<file path="src/rtl/bcd_updown_scan_counter.sv">
// Debounced up/down BCD counter with a multiplexed common-anode seven-segment driver.
// Optional: define LEADING_ZERO_BLANK_EN to blank leading zero digits (digit 0 always shown).
module bcd_updown_scan_counter #(
  parameter int NUM_DIGITS      = 4,
  parameter int DEBOUNCE_CYCLES = 1000000,
  parameter int SCAN_CYCLES     = 100000
) (
  input  logic                    clk,
  input  logic                    rst,
  input  logic                    btn_inc,
  input  logic                    btn_dec,
  input  logic                    btn_clr,
  output logic [4*NUM_DIGITS-1:0] count_bcd,
  output logic                    wrap,
  output logic [6:0]              seg,
  output logic [NUM_DIGITS-1:0]   an
);

  localparam int DB_W   = $clog2(DEBOUNCE_CYCLES);
  localparam int SCAN_W = (SCAN_CYCLES > 1) ? $clog2(SCAN_CYCLES) : 1;
  localparam int IDX_W  = (NUM_DIGITS > 1) ? $clog2(NUM_DIGITS) : 1;
  localparam logic [DB_W-1:0]   DB_LAST   = DB_W'(DEBOUNCE_CYCLES - 1);
  localparam logic [SCAN_W-1:0] SCAN_LAST = SCAN_W'(SCAN_CYCLES - 1);
  localparam logic [IDX_W-1:0]  IDX_LAST  = IDX_W'(NUM_DIGITS - 1);

  typedef enum int {BTN_INC = 0, BTN_DEC = 1, BTN_CLR = 2} btn_e;

  logic [2:0]            sync1_q, sync2_q;
  logic [2:0]            db_q, db_d, db_prev_q;
  logic [2:0][DB_W-1:0]  db_cnt_q, db_cnt_d;
  logic [2:0]            press;

  logic [4*NUM_DIGITS-1:0] count_q, count_d;
  logic                    wrap_q, wrap_d;
  logic [SCAN_W-1:0]       scan_cnt_q, scan_cnt_d;
  logic [IDX_W-1:0]        scan_idx_q, scan_idx_d;
  logic [6:0]              seg_q, seg_d;
  logic [NUM_DIGITS-1:0]   an_q, an_d;

  function automatic logic [6:0] seg7(input logic [3:0] d);
    case (d)
      4'd0:    seg7 = 7'b1000000;
      4'd1:    seg7 = 7'b1111001;
      4'd2:    seg7 = 7'b0100100;
      4'd3:    seg7 = 7'b0110000;
      4'd4:    seg7 = 7'b0011001;
      4'd5:    seg7 = 7'b0010010;
      4'd6:    seg7 = 7'b0000010;
      4'd7:    seg7 = 7'b1111000;
      4'd8:    seg7 = 7'b0000000;
      4'd9:    seg7 = 7'b0010000;
      default: seg7 = 7'b1111111;
    endcase
  endfunction

  // Debounce: state flips only after DEBOUNCE_CYCLES consecutive disagreeing samples.
  always_comb begin
    // NOTE: every always_comb output gets a default first so no path can infer a latch.
    db_d     = db_q;
    db_cnt_d = '0;
    for (int i = 0; i < 3; i++) begin
      if (sync2_q[i] != db_q[i]) begin
        if (db_cnt_q[i] == DB_LAST) begin
          db_d[i] = sync2_q[i];
        end else begin
          db_cnt_d[i] = db_cnt_q[i] + 1'b1;
        end
      end
    end
  end

  assign press = db_q & ~db_prev_q;

  always_comb begin
    logic       carry;
    logic [3:0] dig;
    logic       all9, all0;
    count_d = count_q;
    wrap_d  = 1'b0;
    carry   = 1'b1;
    dig     = '0;
    all9    = 1'b1;
    all0    = 1'b1;
    for (int k = 0; k < NUM_DIGITS; k++) begin
      all9 &= (count_q[4*k +: 4] == 4'd9);
      all0 &= (count_q[4*k +: 4] == 4'd0);
    end
    if (press[BTN_CLR]) begin
      count_d = '0;
    end else if (press[BTN_INC] && !press[BTN_DEC]) begin
      for (int k = 0; k < NUM_DIGITS; k++) begin
        dig = count_q[4*k +: 4];
        if (carry) begin
          if (dig == 4'd9) begin
            count_d[4*k +: 4] = 4'd0;
          end else begin
            count_d[4*k +: 4] = dig + 4'd1;
            carry             = 1'b0;
          end
        end
      end
      wrap_d = all9;
    end else if (press[BTN_DEC] && !press[BTN_INC]) begin
      for (int k = 0; k < NUM_DIGITS; k++) begin
        dig = count_q[4*k +: 4];
        if (carry) begin
          if (dig == 4'd0) begin
            count_d[4*k +: 4] = 4'd9;
          end else begin
            count_d[4*k +: 4] = dig - 4'd1;
            carry             = 1'b0;
          end
        end
      end
      wrap_d = all0;
    end
  end

  // Scan timing runs independently of button activity.
  always_comb begin
    logic [3:0] cur;
`ifdef LEADING_ZERO_BLANK_EN
    logic [NUM_DIGITS-1:0] zero_above;
    logic                  zacc;
`endif
    scan_cnt_d = scan_cnt_q + 1'b1;
    scan_idx_d = scan_idx_q;
    if (scan_cnt_q == SCAN_LAST) begin
      scan_cnt_d = '0;
      scan_idx_d = (scan_idx_q == IDX_LAST) ? '0 : scan_idx_q + 1'b1;
    end
    cur  = count_q[4*int'(scan_idx_q) +: 4];
    an_d = '1;
    an_d[scan_idx_q] = 1'b0;
    seg_d = seg7(cur);
`ifdef LEADING_ZERO_BLANK_EN
    zacc = 1'b1;
    zero_above = '0;
    for (int k = NUM_DIGITS - 1; k >= 0; k--) begin
      zacc &= (count_q[4*k +: 4] == 4'd0);
      zero_above[k] = zacc;
    end
    if (scan_idx_q != '0 && zero_above[scan_idx_q]) begin
      seg_d = 7'b1111111;
    end
`endif
  end

  // NOTE: sequential state uses non-blocking assignments; reset is synchronous and clears everything.
  always_ff @(posedge clk) begin
    if (rst) begin
      sync1_q    <= '0;
      sync2_q    <= '0;
      db_q       <= '0;
      db_prev_q  <= '0;
      db_cnt_q   <= '0;
      count_q    <= '0;
      wrap_q     <= 1'b0;
      scan_cnt_q <= '0;
      scan_idx_q <= '0;
      seg_q      <= 7'b1000000;
      an_q       <= {{(NUM_DIGITS-1){1'b1}}, 1'b0};
    end else begin
      sync1_q    <= {btn_clr, btn_dec, btn_inc};
      sync2_q    <= sync1_q;
      db_q       <= db_d;
      db_prev_q  <= db_q;
      db_cnt_q   <= db_cnt_d;
      count_q    <= count_d;
      wrap_q     <= wrap_d;
      scan_cnt_q <= scan_cnt_d;
      scan_idx_q <= scan_idx_d;
      seg_q      <= seg_d;
      an_q       <= an_d;
    end
  end

  assign count_bcd = count_q;
  assign wrap      = wrap_q;
  assign seg       = seg_q;
  assign an        = an_q;

endmodule

</file>
<file path="config.mk">
export PLATFORM = asap7
export DESIGN_NAME = bcd_updown_scan_counter
export DESIGN_NICKNAME = d
export VERILOG_FILES = /design/src/rtl/bcd_updown_scan_counter.sv
export SDC_FILE = /design/constraint.sdc
export NUM_CORES = 1
export LEC_CHECK = 0
export BUFFER_PORTS_ARGS = -buffer_cell BUFx4_ASAP7_75t_R
export CORE_MARGIN = 1.2
export CORE_UTILIZATION = 63
export CORNER = BC
export CTS_BUF_LIST = BUFx4_ASAP7_75t_R
export DETAILED_ROUTE_END_ITERATION = 10
export PLACE_DENSITY = 0.82
export SLEW_MARGIN = 20
export SYNTH_ARGS = -nofsm -noshare
export SYNTH_HDL_FRONTEND = slang
export SYNTH_SLANG_ARGS = --single-unit
export TNS_END_PERCENT = 30
</file>
<file path="constraint.sdc">
# times in ps, capacitances in fF
create_clock -name clk -period 340 [get_ports clk]
set_input_delay 34 -clock clk [delete_from_list [all_inputs] [get_ports clk]]
set_output_delay 34 -clock clk [all_outputs]
set_load 0.5 [all_outputs]
</file>
==> results of run 1 <==
[synthesized netlist by cell type, drive strengths merged (2+ instances only)]
| cell type | number |
|---|---|
| DFFHQN | 119 |
| NAND2 | 71 |
| AND3 | 66 |
| INV | 53 |
| OR3 | 41 |
| BUF | 37 |
| OA211 | 31 |
| AND4 | 26 |
| AND2 | 25 |
| AO21 | 24 |
| OR2 | 23 |
| NOR2 | 22 |
| OA21 | 22 |
| OAI21 | 17 |
| OR4 | 17 |
| XNOR2 | 16 |
| XOR2 | 8 |
| AOI21 | 7 |
| OR5 | 6 |
| AND5 | 4 |
| NOR3 | 3 |
| OAI22 | 3 |
| AO221 | 2 |
| AO32 | 2 |
| AOI22 | 2 |
[final timing paths]
path,startpoint,to,slack (ps),cells after the start
max,db_cnt_q[40]$_SDFF_PP0_,db_cnt_q[59]$_SDFF_PP0_,83,6
min,rst,sync2_q[1]$_SDFF_PP0_,4,2
max reg2reg,db_cnt_q[40]$_SDFF_PP0_,db_cnt_q[59]$_SDFF_PP0_,83,6
min reg2reg,sync1_q[0]$_SDFF_PP0_,sync2_q[0]$_SDFF_PP0_,34,1
[state kept, by name, summed over array words and instances, names as in the netlist]
name / cells
count_bcd: 16
sync1_q: 3
db_cnt_q: 60
db_prev_q: 3
sync2_q: 3
scan_cnt_q: 17
wrap: 1
seg: 7
db_q: 3
scan_idx_q: 2
an: 4
[per-stage QoR]
stage | util, % | total power, mW | hold slack, ps
after floorplan | - | 0.565 | 32.8
after global placement | 66.9 | 0.567 | 33.2
after detailed placement | 66.9 | 0.567 | 33.2
after CTS | 69.0 | 0.884 | 2.56
after global routing | 69.0 | 0.903 | 0.0967
final | 69.0 | 0.881 | 3.92
[placed cells by master, fill, tap and decap left out, types with 4 or more instances in the layout]
master	netlist	layout
AOI21x1	7	7
NAND2x1	71	71
AND4x1	26	26
INVx1	53	53
OA21x2	22	22
AND5x1	4	4
AND3x1	66	66
AO21x1	24	24
OR2x2	23	23
OR3x1	41	41
OAI21x1	17	17
OA211x2	31	31
OR5x1	6	6
AND2x2	24	24
XOR2x2	8	8
BUFx4	0	49
NOR2x1	22	22
INVx2	0	8
DFFHQNx1	119	119
OR4x1	15	15
XNOR2x2	16	16
[power groups by stage]
stage / Combinational (mW) / Clock, mW / Sequential, mW
floorplan: 0.0144 / 0 / 0.550
global placement: 0.0164 / 0 / 0.551
detailed placement: 0.0165 / 0 / 0.551
CTS: 0.0174 / 0.335 / 0.532
global route: 0.0180 / 0.353 / 0.532
finish: 0.0173 / 0.332 / 0.532
[repair_timing]
item | 4_1_cts | 5_1_grt
endpoints found under the hold margin | 3 | 0
resized for setup | 0 | 0
hold buffers | 3 | 0
[layout make-up]
| class | instances | area [um2] | area share, % |
|---|---|---|---|
| clock buffer | 17 | 1.74 | 1.93 |
| clock inverter | 13 | 0.860 | 0.955 |
| inverter | 53 | 2.32 | 2.57 |
| multi-input combinational | 441 | 44.3 | 49.2 |
| sequential | 119 | 34.7 | 38.5 |
| tap | 84 | 2.45 | 2.72 |
| timing repair buffer | 37 | 3.66 | 4.06 |
[logic make-up (layout without fill, tap and decap cells)]
logic type,after synthesis,in the layout,synth area share (%)
simple gates,305,305,33.4
flops,119,119,41.2
compound gates,112,112,14.7
buf+inv,90,120,6.10
xor+xnor,24,24,4.57
[routing by layer]
metal	up-vias	wire length, um	share of wire (%)
M4	33	77	5.9
M1	2291	-	-
M2	3016	520	40
M5	0	23	1.8
M3	250	676	52
M6	0	0	0
M7	-	0	0
==> run_summary.xml, run 1 <==
<?xml version="1.0" encoding="UTF-8"?>
<metrics>
  <group name="run_status">
    <metric name="run_status" unit="">complete, no violations</metric>
  </group>
  <group name="timing">
    <metric name="max_slew.worst_pin.slew" unit="ps">119</metric>
    <metric name="rsz0062_at_grt" unit="">false</metric>
    <metric name="finalHoldViolCount" unit="">0</metric>
    <metric name="final_worst_setup_slack" unit="ps">83.3</metric>
    <metric name="slew_headroom" unit="%">62.9</metric>
    <metric name="clock.fmax" unit="MHz">3890</metric>
    <metric name="largest_clock_skew_in_the_final_design" unit="ps">3.63</metric>
    <metric name="finalMaxSlewViolations" unit="">0</metric>
    <metric name="timing.setup.tns" unit="ps">0</metric>
    <metric name="period_share" unit="%">75.5</metric>
    <metric name="setup_viol" unit="">0</metric>
    <metric name="finalCriticalPeriod" unit="ps">257</metric>
  </group>
  <group name="placed_design">
    <metric name="detailed_place_hpwl" unit="um">928</metric>
    <metric name="dp.cells" unit="">731</metric>
    <metric name="dpl-instance-area" unit="um2">87.2</metric>
    <metric name="place.port_buffers" unit="">32</metric>
    <metric name="pre_cts_ws" unit="ps">80.5</metric>
    <metric name="routabilityCongestion" unit="">0.553</metric>
  </group>
  <group name="clock_tree">
    <metric name="num_clock_sinks" unit="">119</metric>
    <metric name="clock_buffer_count_from_cts" unit="">17</metric>
    <metric name="tritoncts_clock_tree" unit="">built</metric>
    <metric name="cts.clk_slew.worst_paths" unit="ps">16</metric>
    <metric name="clk-insertion-delay-late" unit="ps">54</metric>
    <metric name="ctsRootBufferMaster" unit="">BUFx4</metric>
    <metric name="cts-htree-levels" unit="">4</metric>
    <metric name="cts-root-to-sink-buffers" unit="">2</metric>
    <metric name="post_cts.repair.setup_buffers" unit="">0</metric>
  </group>
  <group name="detailed_routing">
    <metric name="average_wire_per_cell_in_the_routed_design" unit="um">1.70</metric>
    <metric name="detail_route.drc_violations" unit="">0</metric>
    <metric name="vias_per_cell" unit="">7.32</metric>
    <metric name="num_vias" unit="">5590</metric>
    <metric name="ant_nets" unit="">0</metric>
    <metric name="firstDrtPassIters" unit="">4</metric>
    <metric name="dr.first_iter.drc_count" unit="">170</metric>
    <metric name="routed_wirelength" unit="um">1300</metric>
  </group>
  <group name="logic_synthesis">
    <metric name="syn_avg_cell_area" unit="um2">0.129</metric>
    <metric name="yosys-top-cells-area" unit="">DFFHQNx1 (41%), NAND2x1 (7.4%), AND3x1 (6.9%)</metric>
    <metric name="yosysTopAreaCellShare" unit="%">41.2</metric>
    <metric name="synth_ff_type" unit="">DFFHQNx1</metric>
    <metric name="asyncSetResetFlopFracSynth" unit="%">0</metric>
    <metric name="yosysUniqueCellTypes" unit="">32</metric>
    <metric name="synth_area_leader_cell" unit="">DFFHQNx1</metric>
    <metric name="ff_latch_count_synth" unit="">119</metric>
    <metric name="netlist_area_pre_place" unit="um2">84.2</metric>
    <metric name="synthesis.yosys.warnings" unit="">1</metric>
    <metric name="synth_nets" unit="">655</metric>
    <metric name="post_synth_inst_count" unit="">650</metric>
    <metric name="sequential_share_of_the_synthesized_area" unit="%">41.2</metric>
  </group>
  <group name="setup_path">
    <metric name="critPathRequiredTime" unit="ps">387</metric>
    <metric name="worst-setup-path-type" unit="">reg -&gt; reg</metric>
    <metric name="timing.critical_path.cells" unit="">OR5x1, OR4x1, OR4x1, OR3x1, XOR2x2, AND2x4</metric>
    <metric name="critical_path_fanouts_max" unit="">8</metric>
    <metric name="critical_path.most_common_cell" unit="">OR4x1</metric>
    <metric name="setup.worst_path.end_class" unit="">flip-flop</metric>
    <metric name="slowest_stage" unit="">DFFHQNx1</metric>
    <metric name="largest_incremental_delay_on_the_critical_path" unit="ps">49</metric>
    <metric name="cp-start-kind" unit="">flip-flop</metric>
    <metric name="critical_path_buf_inv_count" unit="">0</metric>
    <metric name="critical_path_arrival" unit="ps">303</metric>
    <metric name="critical-path-top-delay-family" unit="">simple AND/OR/NAND/NOR gates</metric>
  </group>
  <group name="power">
    <metric name="power_density" unit="nW/um2">9790</metric>
    <metric name="static-leakage-power" unit="nW">59.6</metric>
    <metric name="total_switching_power" unit="mW">0.211</metric>
    <metric name="cellInternalPower" unit="mW">0.670</metric>
    <metric name="clkPwrFrac" unit="%">37.7</metric>
    <metric name="sequential_share_of_power" unit="%">60.4</metric>
    <metric name="swShare" unit="%">23.9</metric>
    <metric name="irDropWorstVdd" unit="V">0.00300</metric>
    <metric name="power_frac_comb" unit="%">2.0</metric>
  </group>
  <group name="finish">
    <metric name="insertedDiodeCount" unit="">0</metric>
    <metric name="fin_nets" unit="">674</metric>
    <metric name="areaGrowthSynthToFinish" unit="%">7.00</metric>
    <metric name="instances_no_fill" unit="">764</metric>
    <metric name="drive_gt1_share" unit="%">28.8</metric>
    <metric name="layout.filler_cells" unit="">661</metric>
    <metric name="postLayoutCellArea" unit="um2">90.1</metric>
  </group>
  <group name="floorplan">
    <metric name="floorplan.die.height" unit="um">14.0</metric>
    <metric name="core_area" unit="um2">130</metric>
    <metric name="fp.dieW" unit="um">14.0</metric>
    <metric name="fp-row-count" unit="">42</metric>
    <metric name="io_pins" unit="">33</metric>
    <metric name="dieArea" unit="um2">195</metric>
    <metric name="initial_core_util" unit="%">64.5</metric>
  </group>
  <group name="grt">
    <metric name="grt_usage" unit="%">8.32</metric>
    <metric name="groute.layer.m4.usage" unit="%">2.58</metric>
    <metric name="vias_in_the_first_global_route" unit="">5179</metric>
    <metric name="m3_usage" unit="%">17.2</metric>
    <metric name="grt_first_pass_wirelength" unit="um">2180</metric>
    <metric name="maximum_number_of_pins_on_one_net_before_global_route_repair" unit="">28</metric>
    <metric name="gr-usage-m2" unit="%">18.2</metric>
    <metric name="grt_most_used_layer" unit="">M2</metric>
    <metric name="overflow" unit="">0</metric>
  </group>
  <group name="hold_path">
    <metric name="worstHoldPathType" unit="">in -&gt; reg</metric>
  </group>
  <group name="run">
    <metric name="maxCapViolations" unit="">0</metric>
  </group>
</metrics>
Power figures use the tool's default switching activity.
==> run 2: changes to the inputs <==
==> constraint.sdc (replaced) <==
# times in ps, capacitances in fF
create_clock -name clk -period 251 [get_ports clk]
set_input_delay 25.1 -clock clk [delete_from_list [all_inputs] [get_ports clk]]
set_output_delay 25.1 -clock clk [all_outputs]
set_load 0.5 [all_outputs]
==> run 2 against run 1 <==
Clock power up 43%. Non-clock buffer count up 34. Combinational power up 71%. Global-route usage up 0.40 points. Via count up 1.7%. Wire length up 2.2%. Clock skew down 0.092 ps. Fmax up 10%.
==> run_summary.xml, run 2 (synthesis results as in run 1) <==
<?xml version="1.0" encoding="UTF-8"?>
<metrics>
  <group name="timing">
    <metric name="finalCriticalPeriod" unit="ps">233</metric>
    <metric name="final_worst_setup_slack" unit="ps">17.9</metric>
    <metric name="finalMaxSlewViolations" unit="">0</metric>
    <metric name="largest_clock_skew_in_the_final_design" unit="ps">3.54</metric>
    <metric name="timing.setup.tns" unit="ps">0</metric>
    <metric name="max_slew.worst_pin.slew" unit="ps">90.0</metric>
    <metric name="finalHoldViolCount" unit="">0</metric>
    <metric name="setup_viol" unit="">0</metric>
    <metric name="rsz0062_at_grt" unit="">false</metric>
    <metric name="clock.fmax" unit="MHz">4290</metric>
    <metric name="period_share" unit="%">92.9</metric>
    <metric name="slew_headroom" unit="%">71.9</metric>
  </group>
  <group name="finish">
    <metric name="fin_nets" unit="">708</metric>
    <metric name="postLayoutCellArea" unit="um2">93.3</metric>
    <metric name="largest_register_ffs" unit="">60</metric>
    <metric name="regMostFlops" unit="">db_cnt_q</metric>
    <metric name="insertedDiodeCount" unit="">0</metric>
    <metric name="areaGrowthSynthToFinish" unit="%">10.9</metric>
    <metric name="layout.cells.most_common_list" unit="">DFFHQNx1 (119), NAND2x1 (71), AND3x1 (66), INVx1 (53), BUFx4 (52)</metric>
    <metric name="seqCellArea" unit="um2">34.7</metric>
    <metric name="drive_gt1_share" unit="%">32.3</metric>
    <metric name="total_area_of_multi_input_combinational_cells" unit="um2">44.3</metric>
    <metric name="layout.filler_cells" unit="">631</metric>
    <metric name="layout_commonest_cell" unit="">DFFHQNx1</metric>
  </group>
  <group name="clock_tree">
    <metric name="cts-root-to-sink-buffers" unit="">2</metric>
    <metric name="clock_buffer_count_from_cts" unit="">17</metric>
    <metric name="clk-insertion-delay-late" unit="ps">54</metric>
    <metric name="cts-htree-levels" unit="">4</metric>
    <metric name="post_cts.resized_instances" unit="">0</metric>
    <metric name="cts.clk_slew.worst_paths" unit="ps">16</metric>
    <metric name="ctsRootBufferMaster" unit="">BUFx4</metric>
    <metric name="num_clock_sinks" unit="">119</metric>
    <metric name="tritoncts_clock_tree" unit="">built</metric>
  </group>
  <group name="power">
    <metric name="static-leakage-power" unit="nW">64.5</metric>
    <metric name="power_density" unit="nW/um2">13100</metric>
    <metric name="irDropWorstVdd" unit="V">0.00430</metric>
  </group>
  <group name="detailed_routing">
    <metric name="average_wire_per_cell_in_the_routed_design" unit="um">1.66</metric>
    <metric name="dr.first_iter.drc_count" unit="">155</metric>
    <metric name="m4_length" unit="um">96</metric>
    <metric name="firstDrtPassIters" unit="">4</metric>
    <metric name="vias_per_cell" unit="">7.11</metric>
    <metric name="num_vias" unit="">5684</metric>
    <metric name="routed_wirelength" unit="um">1330</metric>
    <metric name="ant_nets" unit="">0</metric>
    <metric name="m3WireLength" unit="um">681</metric>
    <metric name="wl_m2" unit="um">524</metric>
    <metric name="detail_route.drc_violations" unit="">0</metric>
  </group>
  <group name="setup_path">
    <metric name="worst-setup-path-type" unit="">reg -&gt; reg</metric>
    <metric name="critical_path_buf_inv_count" unit="">2</metric>
    <metric name="timing.critical_path.cells" unit="">OR4x2, OR3x1, INVx1, AND5x1, NOR3x2, BUFx6f, AND3x1</metric>
    <metric name="slowest_stage" unit="">DFFHQNx1</metric>
    <metric name="cp-start-kind" unit="">flip-flop</metric>
    <metric name="setup.worst_path.end_class" unit="">flip-flop</metric>
    <metric name="critical-path-top-delay-family" unit="">simple AND/OR/NAND/NOR gates</metric>
    <metric name="critical_path_fanouts_max" unit="">10</metric>
    <metric name="critical_path_arrival" unit="ps">284</metric>
    <metric name="largest_incremental_delay_on_the_critical_path" unit="ps">45</metric>
    <metric name="critPathRequiredTime" unit="ps">302</metric>
  </group>
  <group name="grt">
    <metric name="maximum_number_of_pins_on_one_net_before_global_route_repair" unit="">22</metric>
    <metric name="grt_first_pass_wirelength" unit="um">2280</metric>
    <metric name="grt_usage" unit="%">8.72</metric>
    <metric name="overflow" unit="">0</metric>
    <metric name="vias_in_the_first_global_route" unit="">5302</metric>
  </group>
  <group name="floorplan">
    <metric name="fp.dieW" unit="um">14.0</metric>
    <metric name="io_pins" unit="">33</metric>
    <metric name="floorplan.die.height" unit="um">14.0</metric>
    <metric name="core_area" unit="um2">130</metric>
    <metric name="fp-row-count" unit="">42</metric>
    <metric name="initial_core_util" unit="%">64.5</metric>
    <metric name="dieArea" unit="um2">195</metric>
  </group>
  <group name="placed_design">
    <metric name="routabilityCongestion" unit="">0.549</metric>
    <metric name="pre_cts_ws" unit="ps">16.1</metric>
    <metric name="detailed_place_hpwl" unit="um">959</metric>
    <metric name="dpl-instance-area" unit="um2">90.0</metric>
    <metric name="place.port_buffers" unit="">32</metric>
  </group>
  <group name="hold_path">
    <metric name="worstHoldPathType" unit="">in -&gt; reg</metric>
  </group>
  <group name="run_status">
    <metric name="run_status" unit="">complete, no violations</metric>
  </group>
  <group name="run">
    <metric name="maxCapViolations" unit="">0</metric>
  </group>
</metrics>
[run 2: cell count changes in the layout (fill, tap and decap cells not counted)]
cell / before / now
INVx4: 2 / 3
BUFx3: 2 / 30
BUFx6f: 0 / 2
INVx2: 8 / 5
BUFx4: 49 / 52
BUFx2: 3 / 7
[run 2: final timing paths]
kind,startpoint,endpoint,slack [ps],cells after the start
max reg2reg,db_cnt_q[2]$_SDFF_PP0_,db_cnt_q[12]$_SDFF_PP0_,18,7
max,db_cnt_q[2]$_SDFF_PP0_,db_cnt_q[12]$_SDFF_PP0_,18,7
min reg2reg,sync1_q[1]$_SDFF_PP0_,sync2_q[1]$_SDFF_PP0_,33,1
min,rst,sync2_q[1]$_SDFF_PP0_,6,3
[run 2: power by group]
group,internal (mW),leakage [nW],switching (mW)
sequential,0.717,19.4,0.00243
combinational,0.0139,43.0,0.0155
clock,0.207,2.03,0.269
total,0.938,64.5,0.287
[run 2: final cells by class]
cell class                      count  area share [%]
Timing Repair Buffer               71            7.17
Inverter                           53            2.48
Tap cell                           84            2.63
Sequential cell                   119            37.2
Multi-Input combinational cell    441            47.5
Clock buffer                       20            2.19
Clock inverter                     11           0.828
[run 2: what timing repair did]
item | 4_1_cts | 5_1_grt
endpoints found under the setup margin | 0 | 0
hold endpoints to repair | 13 | 0
setup buffers | 0 | 0
hold buffers | 7 | 0
[run 2: worst register-to-register path, stage by stage (launching register included)]
cell	delay [ps]
DFFHQNx1	45
OR4x2	44
OR3x1	29
INVx1	11
AND5x1	39
NOR3x2	26
BUFx6f	23
AND3x1	14
[run 2: layer usage]
metal | up-vias | global-route usage [%] | part of all wire, %
M7 | - | 0 | 0
M3 | 250 | 17.7 | 51
M4 | 38 | 2.69 | 7.2
M5 | 0 | 2.72 | 1.8
M2 | 3036 | 19.4 | 39
M1 | 2360 | - | -
M6 | 0 | 0 | 0
[run 2: stage by stage]
stage | power (mW) | hold slack [ps] | instances | util, %
finish | 1.23 | 5.67 | 799 | 71.5
global route | 1.25 | 3.81 | 799 | 71.5
floorplan | 0.765 | 27.3 | 650 | -
global placement | 0.771 | 33.1 | 761 | 69.0
CTS | 1.23 | 4.92 | 799 | 71.5
detailed placement | 0.771 | 33.1 | 761 | 69.0
==> run 3: changes to the inputs <==
--- a/config.mk
+++ b/config.mk
@@ -7,11 +7,10 @@
 export LEC_CHECK = 0
 export BUFFER_PORTS_ARGS = -buffer_cell BUFx4_ASAP7_75t_R
 export CORE_MARGIN = 1.2
-export CORE_UTILIZATION = 63
+export CORE_UTILIZATION = 45
 export CORNER = BC
-export CTS_BUF_LIST = BUFx4_ASAP7_75t_R
 export DETAILED_ROUTE_END_ITERATION = 10
-export PLACE_DENSITY = 0.82
+export PLACE_DENSITY = 0.62
 export SLEW_MARGIN = 20
 export SYNTH_ARGS = -nofsm -noshare
 export SYNTH_HDL_FRONTEND = slang
==> run 3 against run 2 <==
Flip-flop and latch count did not move. Highest routed layer unchanged. Combinational power fell by 3%. Wire length rose by 6.2%. Clock skew rose by 2.8 ps. Worst setup slack got worse by 2.8 ps. Sequential power rose by 0.6%. Largest power group is now clock.
==> run_summary.xml, run 3 (synthesis results as in run 1) <==
<?xml version="1.0" encoding="UTF-8"?>
<metrics>
  <group name="finish">
    <metric name="layout.cells.most_common_list" unit="">DFFHQNx1 (119), NAND2x1 (71), AND3x1 (66), INVx1 (53), OR3x1 (41)</metric>
    <metric name="drive_gt1_share" unit="%">32.8</metric>
    <metric name="fin_nets" unit="">712</metric>
    <metric name="largest_register_ffs" unit="">60</metric>
    <metric name="insertedDiodeCount" unit="">0</metric>
    <metric name="layout_commonest_cell" unit="">DFFHQNx1</metric>
    <metric name="layout.filler_cells" unit="">919</metric>
    <metric name="seqCellArea" unit="um2">34.7</metric>
    <metric name="regMostFlops" unit="">db_cnt_q</metric>
    <metric name="areaGrowthSynthToFinish" unit="%">14.9</metric>
    <metric name="total_area_of_multi_input_combinational_cells" unit="um2">44.3</metric>
  </group>
  <group name="run">
    <metric name="maxCapViolations" unit="">0</metric>
  </group>
  <group name="setup_path">
    <metric name="worstRegToRegCells" unit="">6</metric>
    <metric name="cp-start-kind" unit="">flip-flop</metric>
    <metric name="critical_path_arrival" unit="ps">290</metric>
    <metric name="worst-setup-path-type" unit="">reg -&gt; reg</metric>
    <metric name="critical_path.startpoint" unit="">scan_cnt_q[0]$_SDFF_PP0_</metric>
    <metric name="rrSetupSlack" unit="ps">15</metric>
    <metric name="critPathRequiredTime" unit="ps">305</metric>
    <metric name="r2r_end" unit="">scan_cnt_q[16]$_SDFF_PP0_</metric>
    <metric name="r2r_start" unit="">scan_cnt_q[0]$_SDFF_PP0_</metric>
    <metric name="critical_path_fanouts_max" unit="">7</metric>
    <metric name="setup.worst_path.end_class" unit="">flip-flop</metric>
  </group>
  <group name="detailed_routing">
    <metric name="dr.first_iter.drc_count" unit="">155</metric>
    <metric name="ant_nets" unit="">0</metric>
    <metric name="vias_per_cell" unit="">6.98</metric>
    <metric name="firstDrtPassIters" unit="">3</metric>
    <metric name="routed_wirelength" unit="um">1410</metric>
    <metric name="average_wire_per_cell_in_the_routed_design" unit="um">1.72</metric>
    <metric name="num_vias" unit="">5727</metric>
    <metric name="detail_route.drc_violations" unit="">0</metric>
  </group>
  <group name="timing">
    <metric name="setup_viol" unit="">0</metric>
    <metric name="finalCriticalPeriod" unit="ps">236</metric>
    <metric name="slew_headroom" unit="%">70.2</metric>
    <metric name="timing.setup.tns" unit="ps">0</metric>
    <metric name="period_share" unit="%">94.0</metric>
    <metric name="finalHoldViolCount" unit="">0</metric>
    <metric name="clock.fmax" unit="MHz">4240</metric>
    <metric name="finalMaxSlewViolations" unit="">0</metric>
    <metric name="largest_clock_skew_in_the_final_design" unit="ps">6.38</metric>
    <metric name="max_slew.worst_pin.slew" unit="ps">95.4</metric>
    <metric name="rsz0062_at_grt" unit="">false</metric>
  </group>
  <group name="floorplan">
    <metric name="core_area" unit="um2">184</metric>
    <metric name="fp.dieW" unit="um">16.1</metric>
    <metric name="fp-row-count" unit="">50</metric>
    <metric name="io_pins" unit="">33</metric>
    <metric name="initial_core_util" unit="%">45.8</metric>
    <metric name="dieArea" unit="um2">258</metric>
    <metric name="floorplan.die.height" unit="um">16.1</metric>
  </group>
  <group name="placed_design">
    <metric name="routabilityCongestion" unit="">0.542</metric>
    <metric name="place.port_buffers" unit="">32</metric>
    <metric name="detailed_place_hpwl" unit="um">999</metric>
  </group>
  <group name="clock_tree">
    <metric name="clock_buffer_count_from_cts" unit="">17</metric>
    <metric name="cts-root-to-sink-buffers" unit="">2</metric>
    <metric name="tritoncts_clock_tree" unit="">built</metric>
    <metric name="ctsRootBufferMaster" unit="">BUFx4</metric>
    <metric name="cts-htree-levels" unit="">4</metric>
    <metric name="clk-insertion-delay-late" unit="ps">63</metric>
    <metric name="num_clock_sinks" unit="">119</metric>
    <metric name="cts.clk_slew.worst_paths" unit="ps">11</metric>
    <metric name="post_cts.resized_instances" unit="">0</metric>
  </group>
  <group name="power">
    <metric name="irDropWorstVdd" unit="V">0.00522</metric>
    <metric name="static-leakage-power" unit="nW">68.0</metric>
    <metric name="power_density" unit="nW/um2">16800</metric>
    <metric name="post-layout-total-power" unit="mW">1.63</metric>
  </group>
  <group name="hold_path">
    <metric name="holdCritStartpoint" unit="">rst</metric>
    <metric name="worstHoldPathType" unit="">in -&gt; reg</metric>
    <metric name="whs_path_depth" unit="">3</metric>
    <metric name="hold_path_end" unit="">seg[5]$_SDFF_PP0_</metric>
  </group>
  <group name="grt">
    <metric name="maximum_number_of_pins_on_one_net_before_global_route_repair" unit="">22</metric>
    <metric name="overflow" unit="">0</metric>
    <metric name="grt_first_pass_wirelength" unit="um">2380</metric>
    <metric name="vias_in_the_first_global_route" unit="">5373</metric>
    <metric name="grt_usage" unit="%">6.78</metric>
  </group>
  <group name="run_status">
    <metric name="run_status" unit="">complete, no violations</metric>
  </group>
</metrics>
## run 3: changes by cell type in the layout (fill, tap and decap cells not counted), moves of 2 or more
cell    delta
BUFx4     -19
BUFx10    +16
BUFx3      +5
INVx2      -5
BUFx2      +3
INVx4      -3
BUFx24     +2
INVx3      +2
INVx5      +2
## run 3: power by group
group	leakage [nW]	internal (mW)	switching, mW	total, mW
Sequential	19.4	0.720	0.00294	0.723
Clock	5.07	0.552	0.323	0.876
Combinational	43.5	0.0134	0.0150	0.0285
Total	68.0	1.29	0.341	1.63
## run 3: layer usage
layer	global-route usage, %	wire [um]	vias to the layer above	part of all wire [%]
M4	2.15	75	41	5.3
M5	1.83	29	0	2.1
M2	15.4	610	3106	43
M3	13.6	693	211	49
M7	0	0	-	0
M1	-	-	2369	-
M6	0	0	0	0
## run 3: worst max-delay path, cell delays in order, from the launching register on
cell and delay, ps:
DFFHQNx1 48, OR4x2 43, OR5x1 37, OR4x1 36
OR3x1 26, XNOR2x2 21, AND2x2 14
## run 3: how the worst max path moves through the flow
stage	end	slack [ps]
after floorplan	db_cnt_q[59]$_SDFF_PP0_	4
after global placement	scan_cnt_q[16]$_SDFF_PP0_	16
after detailed placement	scan_cnt_q[16]$_SDFF_PP0_	14
after CTS	scan_cnt_q[16]$_SDFF_PP0_	17
after global routing	scan_cnt_q[16]$_SDFF_PP0_	11
final	scan_cnt_q[16]$_SDFF_PP0_	15
## run 3: layout make-up
cell class                 instances  area share (%)
multi-input combinational        441            45.8
clock buffer                      24            4.97
sequential                       119            35.9
tap                              100            3.01
clock inverter                     8           0.708
inverter                          53            2.40
timing repair buffer              75            7.22
## run 3: what timing repair did
item,in CTS,in global routing
endpoints found under the hold margin,13,0
hold buffers,7,0
setup buffers,0,0
## run 3: per-stage QoR
| step | hold WS [ps] | cells | util [%] | setup WS, ps | instance area, um2 |
|---|---|---|---|---|---|
| floorplan | 27.3 | 650 | - | 4.27 | 84.2 |
| global placement | 33.1 | 781 | 49.4 | 15.6 | 90.7 |
| detailed placement | 33.1 | 781 | 49.4 | 13.5 | 90.7 |
| CTS | 0.209 | 820 | 52.7 | 17.1 | 96.8 |
| global route | 0.878 | 820 | 52.7 | 11.1 | 96.8 |
| finish | 1.25 | 820 | 52.7 | 15.0 | 96.8 |
